$ cat config.mk
export PLATFORM = asap7
export DESIGN_NAME = lc3b_fetch_unit
export DESIGN_NICKNAME = d
export VERILOG_FILES = /design/src/rtl/lc3b_fetch_unit_pkg.sv /design/src/rtl/lc3b_fetch_unit_plus2.sv /design/src/rtl/lc3b_fetch_unit.sv
export SDC_FILE = /design/constraint.sdc
export NUM_CORES = 1
export LEC_CHECK = 0
export ABC_AREA = 1
export BUFFER_PORTS_ARGS = -buffer_cell BUFx2_ASAP7_75t_R
export CAP_MARGIN = 20
export CORE_MARGIN = 1.2
export CORE_UTILIZATION = 30
export CORNER = BC
export CTS_BUF_LIST = BUFx4_ASAP7_75t_R BUFx8_ASAP7_75t_R
export DETAILED_ROUTE_END_ITERATION = 8
export GPL_TIMING_DRIVEN = 0
export PLACE_DENSITY_LB_ADDON = 0.3
export SKIP_LAST_GASP = 1
export SYNTH_ARGS = -nofsm -noshare
export SYNTH_HDL_FRONTEND = slang
export SYNTH_SLANG_ARGS = --single-unit
$ cat constraint.sdc
# times in ps, capacitances in fF
create_clock -name clk -period 238 [get_ports clk]
set_input_delay 47.6 -clock clk [delete_from_list [all_inputs] [get_ports clk]]
set_output_delay 47.6 -clock clk [all_outputs]
set_load 2 [all_outputs]
$ cat src/rtl/lc3b_fetch_unit_pkg.sv
// Shared types and constants for the LC-3b instruction-fetch front end.
package lc3b_fetch_unit_pkg;

  typedef logic [15:0] lc3b_word;

  typedef enum logic [1:0] {
    START,
    FETCH,
    DISCARD,
    HOLD
  } lc3b_fetch_state;

  localparam lc3b_word LC3B_RESET_PC = 16'h0000;

  // Instructions are halfword aligned, so a target's low bit carries no meaning.
  function automatic lc3b_word align_pc(input lc3b_word word);
    return {word[15:1], 1'b0};
  endfunction

endpackage

$ cat src/rtl/lc3b_fetch_unit_plus2.sv
// Sequential-PC incrementer (word + 2, wrapping at 16 bits).
module lc3b_plus2
  import lc3b_fetch_unit_pkg::*;
(
  input  lc3b_word word,
  output lc3b_word sum
);

  assign sum = word + 16'd2;

endmodule

$ cat src/rtl/lc3b_fetch_unit.sv
// LC-3b fetch front end: owns the PC, fetches over mem_read/mem_resp and
// presents instructions to decode, dropping wrong-path fetches on redirect.
module lc3b_fetch_unit
  import lc3b_fetch_unit_pkg::*;
#(
  parameter lc3b_word RESET_PC = LC3B_RESET_PC
) (
  input  logic        clk,
  input  logic        reset,
  input  logic        redirect,
  input  logic [15:0] redirect_pc,
  output logic        mem_read,
  output logic [15:0] mem_address,
  input  logic        mem_resp,
  input  logic [15:0] mem_rdata,
  output logic        ir_valid,
  input  logic        ir_ready,
  output logic [15:0] ir_out,
  output logic [15:0] ir_pc,
  output logic [15:0] ir_npc
);

  lc3b_fetch_state state, state_d;
  lc3b_word        pc, pc_d;
  lc3b_word        fetch_addr, fetch_addr_d;
  lc3b_word        pending_pc, pending_pc_d;
  lc3b_word        next_addr;
  lc3b_word        target;
  logic            ir_load;

  // fetch_addr equals ir_pc while in HOLD, so one incrementer serves both
  // ir_npc and the sequential next-fetch address.
  lc3b_plus2 u_plus2 (
    .word (fetch_addr),
    .sum  (next_addr)
  );

  assign target      = align_pc(redirect_pc);
  assign mem_read    = (state == FETCH) || (state == DISCARD);
  assign mem_address = fetch_addr;
  assign ir_valid    = (state == HOLD);

  always_comb begin
    state_d      = state;
    pc_d         = pc;
    fetch_addr_d = fetch_addr;
    pending_pc_d = pending_pc;
    ir_load      = 1'b0;
    case (state)
      START: begin
        state_d = FETCH;
        if (redirect) begin
          pc_d         = target;
          fetch_addr_d = target;
        end
      end
      FETCH: begin
        if (mem_resp) begin
          if (redirect) begin
            pc_d         = target;
            fetch_addr_d = target;
          end else begin
            ir_load = 1'b1;
            state_d = HOLD;
          end
        end else if (redirect) begin
          pending_pc_d = target;
          state_d      = DISCARD;
        end
      end
      DISCARD: begin
        // A redirect arriving with the response is the newest target.
        if (mem_resp) begin
          pc_d         = redirect ? target : pending_pc;
          fetch_addr_d = redirect ? target : pending_pc;
          state_d      = FETCH;
        end else if (redirect) begin
          pending_pc_d = target;
        end
      end
      HOLD: begin
        if (redirect) begin
          pc_d         = target;
          fetch_addr_d = target;
          state_d      = FETCH;
        end else if (ir_ready) begin
          pc_d         = next_addr;
          fetch_addr_d = next_addr;
          state_d      = FETCH;
        end
      end
      default: state_d = START;
    endcase
  end

  always_ff @(posedge clk or posedge reset) begin
    if (reset) begin
      state      <= START;
      pc         <= RESET_PC;
      fetch_addr <= RESET_PC;
      pending_pc <= RESET_PC;
      ir_out     <= '0;
      ir_pc      <= '0;
      ir_npc     <= '0;
    end else begin
      state      <= state_d;
      pc         <= pc_d;
      fetch_addr <= fetch_addr_d;
      pending_pc <= pending_pc_d;
      if (ir_load) begin
        ir_out <= mem_rdata;
        ir_pc  <= fetch_addr;
        ir_npc <= next_addr;
      end
    end
  end

endmodule
==> results of run 1 <==
==> flip-flops by register name (all words and copies together) (netlist names) <==
| signal | count |
|---|---|
| ir_npc | 15 |
| ir_out | 16 |
| mem_address | 16 |
| state | 2 |
| pending_pc | 16 |
| ir_pc | 16 |
==> what timing repair did <==
item / 4_1_cts / 5_1_grt
hold buffers: 1 / 0
setup buffers: 3 / 1
pin swaps: 0 / 2
setup endpoints to repair: 1 / 1
hold endpoints to repair: 4 / 0
==> power by group through the flow <==
stage	Sequential (W)	Combinational (W)	Clock [W]
after floorplan	0.00108	0.00124	0
after global placement	0.00110	0.00161	0
after detailed placement	0.00110	0.00162	0
after CTS	0.00108	0.00164	0.000329
after global routing	0.00109	0.00172	0.000345
final	0.00108	0.00162	0.000321
==> kinds of logic after synthesis <==
kind of cell	Yosys count
compound gates	133
simple gates	174
flops	81
buf+inv	115
xor+xnor	7
other cells	1
==> area by class of cell <==
class / instances / area (um^2)
Fill cell: 1211 / 133
Sequential cell: 81 / 30.7
Multi-Input combinational cell: 314 / 30.3
Timing Repair Buffer: 107 / 8.35
Inverter: 90 / 4.02
Tie cell: 81 / 3.54
Tap cell: 108 / 3.15
Buffer: 25 / 2.13
Clock buffer: 10 / 1.09
Clock inverter: 6 / 0.510
==> path summary, 6_finish.rpt <==
check | slack, ps | start | endpoint
min in group asynchronous | 11 | reset | ir_pc[3]
max in group asynchronous | 176 | reset | ir_out[1]
max | 10 | state[1] | mem_read
min reg2reg | 38 | ir_npc[11] | ir_npc[11]
min | 9 | mem_rdata[10] | ir_out[10]
max reg2reg | 21 | state[1] | ir_out[15]
==> synthesized netlist by cell type, types with 2 or more instances <==
cell type / count / area [um^2]
NOR2x1: 107 / 9.36
INVx1: 88 / 3.85
DFFASRHQNx1: 81 / 30.7
AO21x1: 73 / 6.39
NAND2x1: 39 / 3.41
OAI21x1: 30 / 3.50
AND2x2: 22 / 1.92
AOI21x1: 18 / 2.10
BUFx2: 18 / 1.31
XOR2x2: 7 / 1.12
OA21x2: 6 / 0.612
BUFx3: 3 / 0.262
BUFx6f: 3 / 0.437
NOR2x2: 3 / 0.437
OAI22x1: 3 / 0.437
AOI211x1: 2 / 0.350
NAND3x1: 2 / 0.321
==> metal layers <==
layer / track usage / part of all wire
M3: 0.112 / 0.46
M5: 0.0241 / 0.047
M2: 0.140 / 0.43
M7: 0 / 0
M6: 0 / 0
M4: 0.0191 / 0.064
==> critical path, stage by stage, from the launching register on <==
cell and delay [ps]:
DFFASRHQNx1 48, INVx1 13, NOR2x1 19, NOR2x2 16, INVx1 14, BUFx2 18
==> through the flow <==
step / util / area [um^2]
6_report: 0.386 / 83.8
5_1_grt: 0.386 / 83.8
4_1_cts: 0.385 / 83.7
3_5_place_dp: 0.376 / 81.8
3_3_place_gp: 0.373 / 81.1
2_1_floorplan: - / 70.7
==> summary.txt, run 1 <==
Tmin final -> 228 ps
Post-synth top flop -> DFFASRHQNx1
Final nets -> 746
first-pass GRT wire length -> 2300 um
ant diodes -> 0
Antenna Violating Nets Remaining -> 0
Reg power frac -> 0.356
setup TNS -> 0 ps
Final Hold Viols -> 0
skew final -> 4.26 ps
Mapped Area -> 67.2 um^2
f_max -> 4390 MHz
Rel. slew slack -> 0.811
total power -> 0.00302 W
Routability Congestion -> 0.528
Tot GR Track Use -> 0.0602
Synth Register Bits -> 81
Clk network pwr share -> 0.106
post-synthesis compound-gate area fraction -> 0.202
sw frac -> 0.427
fin crit share -> 0.957
Clock Latency Late Sink -> 50 ps
Post-Syn Instances -> 511
root buffer cell -> BUFx4
Hold Path Depth -> 2
layout cell share with drive strength beyond 1 -> 0.266
VDD IR max -> 8.05 mV
Ys Warns -> 1
sw power -> 0.00129 W
synthesized area per cell -> 0.132 um^2
Max Root-Sink Buffers -> 2
die area -> 302 um^2
CP Data Required Time -> 190 ps
power share of the combinational group -> 0.537
DRC Markers -> 0
Routed Wire Length -> 1470 um
final non-filler cell total -> 822
Lkg Pwr -> 38.4 nW
Die Height -> 17.4 um
most common cell after layout, fill and taps aside -> BUFx2
sequential cell area fraction in the yosys report -> 0.457
type of the worst setup path -> reg -> out
CTS tree -> built
Max-Cap Viols -> 0
worst slew pin tran -> 60.5 ps
final count of negative-setup-slack endpoints -> 0
most frequent cells in the layout -> 119 x BUFx2, 107 x NOR2x1, 87 x INVx1, 81 x DFFASRHQNx1, 81 x TIEHIx1
FP Rows -> 54
clk sinks -> 81
cts bufs inserted -> 9
RSZ-0062 raised after global routing -> no
simple-gate area share of the yosys netlist -> 0.232
DR pass1 iterations -> 4
outcome -> finished clean
Max Fanout on Critical Path -> 4
placed cells -> 801
final hold slack -> 8.73 ps
Startpoint Class -> flip-flop
Adder-Cell Fraction of Synth Area -> 0
final slew viol count -> 0
Reg2Reg Depth -> 7
async set or reset register ratio after synthesis -> 1.00
Synth cell types -> 23
global route overflow -> 0
number of port buffers -> 100
Layout area overhead -> 24.7%
M4 routed WL -> 94 um
Die W -> 17.4 um
Detailed Place HPWL -> 1150 um
worst path arrival time -> 180 ps
pre-CTS setup slack -> 8.34 ps
H-tree depth -> 3
Clock transition at path regs -> 20 ps
CTS resizes -> 0
initial core utilization -> 0.309
vias in the first global route -> 4422
largest net degree at the start of global routing -> 40
Hold Crit Class -> in -> reg
M3 WL post-DR -> 677 um
IO Pins -> 103
Core Box Area -> 217 um^2
M2 wire length -> 626 um
routed vias -> 4684
largest family of logic cells by synthesized area -> simple AND/OR/NAND/NOR gates
Iteration-0 DRC Markers -> 29
internal power -> 0.00173 W
post-synthesis xor/xnor area fraction -> 0.0167
Worst setup EP type -> output pin
mean routed wirelength per cell -> 1.78 um
Power Dens Cells -> 36000 nW/um^2
setup ws final -> 10.1 ps
post-DR vias/cell -> 5.70
No activity file was read; power rests on OpenSTA's default activity.
==> run 2, diff against run 1 <==
- CORE_ASPECT_RATIO: default -> 2
==> summary.txt, run 2 (same netlist as run 1, synthesis figures left out) <==
final hold slack -> 6.02 ps
skew final -> 3.21 ps
outcome -> finished clean
DR pass1 iterations -> 3
fillers -> 1181
Rel. slew slack -> 0.816
cts bufs inserted -> 9
Die W -> 13.0 um
worst slew pin tran -> 58.9 ps
VDD IR max -> 9.58 mV
Die Height -> 23.6 um
sequential cell area -> 30.7 um^2
FP Rows -> 77
Final nets -> 745
Reg2Reg Depth -> 8
Clock Latency Late Sink -> 49 ps
Detailed Place HPWL -> 1280 um
most frequent cells in the layout -> 118 x BUFx2, 107 x NOR2x1, 87 x INVx1, 81 x DFFASRHQNx1, 81 x TIEHIx1
area occupied by multi-input gates -> 30.3 um^2
global route overflow -> 0
ant diodes -> 0
Tmin final -> 226 ps
Tot GR Track Use -> 0.0634
Hold Crit Class -> in -> async
mean routed wirelength per cell -> 1.78 um
Max Fanout on Critical Path -> 5
Max Root-Sink Buffers -> 2
CTS tree -> built
setup TNS -> 0 ps
H-tree depth -> 3
Crit-path slowest cell -> DFFASRHQNx1
initial core utilization -> 0.307
clk sinks -> 81
Final Hold Viols -> 0
Layout area overhead -> 26.6%
final slew viol count -> 0
most common cell after layout, fill and taps aside -> BUFx2
first-pass GRT wire length -> 2410 um
CP Data Required Time -> 190 ps
worst path cell trace -> BUFx6f > NOR2x1 > NOR2x2 > INVx1 > BUFx2
Iteration-0 DRC Markers -> 73
reg2reg setup slack -> 27 ps
f_max -> 4420 MHz
Core Box Area -> 219 um^2
largest net degree at the start of global routing -> 41
Routed Wire Length -> 1540 um
Startpoint Class -> flip-flop
Worst setup EP type -> output pin
Power Dens Cells -> 35500 nW/um^2
RR Endpoint -> mem_address[9]
IO Pins -> 103
vias in the first global route -> 4618
Lkg Pwr -> 38.3 nW
final count of negative-setup-slack endpoints -> 0
fin crit share -> 0.951
Antenna Violating Nets Remaining -> 0
root buffer cell -> BUFx4
Max-Cap Viols -> 0
worst path arrival time -> 179 ps
post-DR vias/cell -> 5.39
routed vias -> 4672
DRC Markers -> 0
layout cell share with drive strength beyond 1 -> 0.264
type of the worst setup path -> reg -> out
Crit path largest cell delay -> 44 ps
reg2reg start -> state[1]
Routability Congestion -> 0.576
RSZ-0062 raised after global routing -> no
die area -> 306 um^2
Clock transition at path regs -> 18 ps
number of port buffers -> 100
fin util -> 0.388
-- run 2: changes by cell type in the layout (fill, tap and decap cells not counted) --
cell	change
INVx5	-3
BUFx2	-1
BUFx4	+1
BUFx8	+1
INVx2	+1
INVx3	-1
-- run 2: power breakdown --
group	leakage (nW)	total, W	switching [W]	internal [W]
registers	9.33	0.00108	0.000212	0.000863
clock network	1.18	0.000317	0.000175	0.000142
logic	27.8	0.00163	0.000888	0.000740
total	38.3	0.00302	0.00127	0.00175
-- run 2: how the worst max path moves through the flow --
stage | from | to | slack, ps
floorplan | state[1] | mem_address[15] | 31
global placement | reset | pending_pc[1] | -24
detailed placement | state[1] | mem_address[9] | 13
CTS | state[0] | mem_read | 2
global route | state[0] | mem_read | 0.004
finish | state[0] | mem_read | 12
-- run 2: layer usage --
metal	wire length [um]	track usage	vias up	part of all wire
M5	79	0.0287	0	0.051
M6	0	0	0	0
M4	121	0.0230	54	0.078
M7	0	0	-	0
M1	-	-	1874	-
M2	482	0.110	2548	0.31
M3	860	0.145	196	0.56
-- run 2: critical path: cells and delay by family, from the launching register on --
kind          cells  cell delay, ps
buf+inv           3              49
flops             1              44
simple gates      2              35
-- run 2: area by class of cell --
cell class | count | area share
sequential | 81 | 0.361
tie | 81 | 0.0417
multi-input combinational | 314 | 0.356
clock inverter | 3 | 0.00223
inverter | 90 | 0.0473
buffer | 25 | 0.0250
timing repair buffer | 106 | 0.0974
tap | 154 | 0.0528
clock buffer | 12 | 0.0161
-- run 2: metrics by stage --
stage                     total power, W  std cells  area (um^2)  worst slack, ps
after floorplan                  0.00232        591         70.7             30.7
after global placement           0.00272        845         82.5            -23.6
after detailed placement         0.00272        847         83.1             13.0
after CTS                        0.00305        864         84.9             2.26
after global routing             0.00316        866         85.0          0.00383
final                            0.00302        866         85.0             11.7
-- run 2: repair_timing --
item / in CTS / in global routing
resized for setup: 0 / 0
setup buffers: 2 / 2
setup endpoints to repair: 1 / 1
pin swaps: 0 / 0
cloned: 0 / 0
hold buffers: 0 / 0
==> run 3, diff against run 2 <==
- SYNTH_HIERARCHICAL: default -> 1
- SYNTH_MINIMUM_KEEP_SIZE: default -> 0
- clock period: 238 -> 230 ps (I/O delays scaled with it)
==> summary.txt, run 3 <==
outcome -> finished clean
Setup crit start -> mem_address[1]
Tot GR Track Use -> 0.0636
Buf+Inv Stages, Crit Path -> 1
Detailed Place HPWL -> 1400 um
Area after DPL -> 89.4 um^2
Ys Warns -> 33
largest net degree at the start of global routing -> 36
Routed Wire Length -> 1670 um
routed vias -> 4943
Hold Buf Count CTS -> 0
top post-synthesis cells by count -> 142 x NAND2x1, 87 x INVx1, 82 x DFFASRHQNx1, 43 x NOR2x1, 34 x OAI21x1
Rel. slew slack -> 0.757
top-area cell type share of the netlist area -> 0.425
worst path cell trace -> INVx2 > NAND2x2 > NOR2x2 > NAND2x1 > NOR2x1 > XOR2x2 > NAND3x1 > NAND2x1 > NOR2x1 > OAI21x1
f_max -> 4510 MHz
clk sinks -> 82
Max Root-Sink Buffers -> 2
VDD IR max -> 12.0 mV
Post-synth top flop -> DFFASRHQNx1
Synth cell types -> 27
pre-CTS setup slack -> 2.97 ps
H-tree depth -> 3
largest family of logic cells by synthesized area -> simple AND/OR/NAND/NOR gates
Die Height -> 24.5 um
Post-Syn Instances -> 551
fin util -> 0.385
Clock transition at path regs -> 14 ps
IO Pins -> 103
Clk network pwr share -> 0.155
Design Area, Final -> 92.2 um^2
post-synthesis xor/xnor area fraction -> 0.0353
Startpoint Class -> flip-flop
power share of the combinational group -> 0.499
Max Fanout on Critical Path -> 5
skew final -> 2.65 ps
RSZ-0062 raised after global routing -> no
mean routed wirelength per cell -> 1.83 um
setup ws final -> 8.48 ps
worst path arrival time -> 250 ps
Mapped Area -> 73.2 um^2
cts bufs inserted -> 9
Die W -> 13.4 um
simple-gate area share of the yosys netlist -> 0.282
post-DR vias/cell -> 5.42
async set or reset register ratio after synthesis -> 1.00
initial core utilization -> 0.305
Antenna Violating Nets Remaining -> 0
Setup Fix Bufs, Post-CTS -> 0
internal power -> 0.00164 W
vias in the first global route -> 4845
Crit path largest cell delay -> 47 ps
Hold Crit Class -> in -> async
type of the worst setup path -> reg -> reg
Final Hold Viols -> 0
most common cell after layout, fill and taps aside -> NAND2x1
Final nets -> 782
most common cell in the synthesized netlist -> NAND2x1
CP Data Required Time -> 258 ps
DR pass1 iterations -> 4
Yosys top cell by area -> DFFASRHQNx1
Core Box Area -> 240 um^2
Worst setup EP type -> flip-flop
Routability Congestion -> 0.560
Reg power frac -> 0.346
fin crit share -> 0.963
final count of negative-setup-slack endpoints -> 0
top cells by area, synth -> DFFASRHQNx1 42%, NAND2x1 17%, OAI21x1 5.4%
Adder-Cell Fraction of Synth Area -> 0
synthesized area per cell -> 0.133 um^2
root buffer cell -> BUFx8
CTS tree -> built
Crit-path slowest cell -> DFFASRHQNx1
global route overflow -> 0
FP Rows -> 81
worst slew pin tran -> 77.9 ps
sequential cell area fraction in the yosys report -> 0.425
Synth Register Bits -> 82
final slew viol count -> 0
Clock Latency Late Sink -> 43 ps
Iteration-0 DRC Markers -> 67
cell family with most CP delay -> simple AND/OR/NAND/NOR gates
Lkg Pwr -> 45.0 nW
Power Dens Cells -> 30500 nW/um^2
Layout area overhead -> 26.0%
reg2reg start -> mem_address[1]
fillers -> 1266
sw frac -> 0.415
most frequent cells in the layout -> 142 x NAND2x1, 117 x BUFx2, 83 x INVx1, 82 x DFFASRHQNx1, 82 x TIEHIx1
sw power -> 0.00117 W
number of port buffers -> 100
Max-Cap Viols -> 0
setup TNS -> 0 ps
ant diodes -> 0
DRC Markers -> 0
post-synthesis compound-gate area fraction -> 0.168
layout cell share with drive strength beyond 1 -> 0.283
first-pass GRT wire length -> 2550 um
die area -> 329 um^2
Tmin final -> 222 ps
[run 3: routing by layer]
metal,vias to the layer above,routed length (um),global-route usage
M1,1980,-,-
M2,2715,507,0.104
M3,183,951,0.152
M4,65,135,0.0249
M5,0,78,0.0251
M6,0,0,0
M7,-,0,0
[run 3: cells by family after synthesis]
| family | Yosys count |
|---|---|
| compound gates | 117 |
| simple gates | 216 |
| xor+xnor | 16 |
| flops | 82 |
| other cells | 1 |
| buf+inv | 119 |
[run 3: power by group through the flow]
| stage | registers, W | logic [W] | clock network, W |
|---|---|---|---|
| final | 0.000974 | 0.00140 | 0.000436 |
| after global routing | 0.000987 | 0.00148 | 0.000463 |
| after CTS | 0.000973 | 0.00142 | 0.000449 |
| after detailed placement | 0.000986 | 0.00141 | 0 |
| after global placement | 0.000989 | 0.00140 | 0 |
| after floorplan | 0.000978 | 0.00106 | 0 |
[run 3: cell type report]
type | instances | area (um^2) | area share
Inverter | 90 | 4.07 | 0.0441
Tie cell | 82 | 3.59 | 0.0389
Clock inverter | 7 | 1.14 | 0.0123
Sequential cell | 82 | 31.1 | 0.337
Timing Repair Buffer | 102 | 7.93 | 0.0860
Tap cell | 162 | 4.72 | 0.0512
Buffer | 29 | 2.61 | 0.0283
Clock buffer | 9 | 1.57 | 0.0171
Multi-Input combinational cell | 349 | 35.5 | 0.385
[run 3: worst paths after layout]
| kind | to | slack (ps) | cells past startpoint |
|---|---|---|---|
| min | ir_pc[12] | 13 | 2 |
| max in group asynchronous | mem_address[1] | 131 | 4 |
| max reg2reg | mem_address[14] | 8 | 10 |
| max | mem_address[14] | 8 | 10 |
| min in group clk | ir_out[8] | 16 | 2 |
| min reg2reg | pending_pc[0] | 48 | 2 |
[run 3: stage by stage]
| step | hold WS (ps) | std cells | total power [W] |
|---|---|---|---|
| after CTS | 12.4 | 912 | 0.00284 |
| after global placement | 47.6 | 894 | 0.00239 |
| after global routing | 12.0 | 912 | 0.00293 |
| after floorplan | 45.9 | 632 | 0.00204 |
| after detailed placement | 47.8 | 896 | 0.00240 |
| final | 13.2 | 912 | 0.00281 |
[run 3: what timing repair did]
action | CTS | global route
setup endpoints to repair | 1 | 5
gates cloned | 0 | 0
resized for setup | 2 | 4
endpoints found under the hold margin | 0 | 0
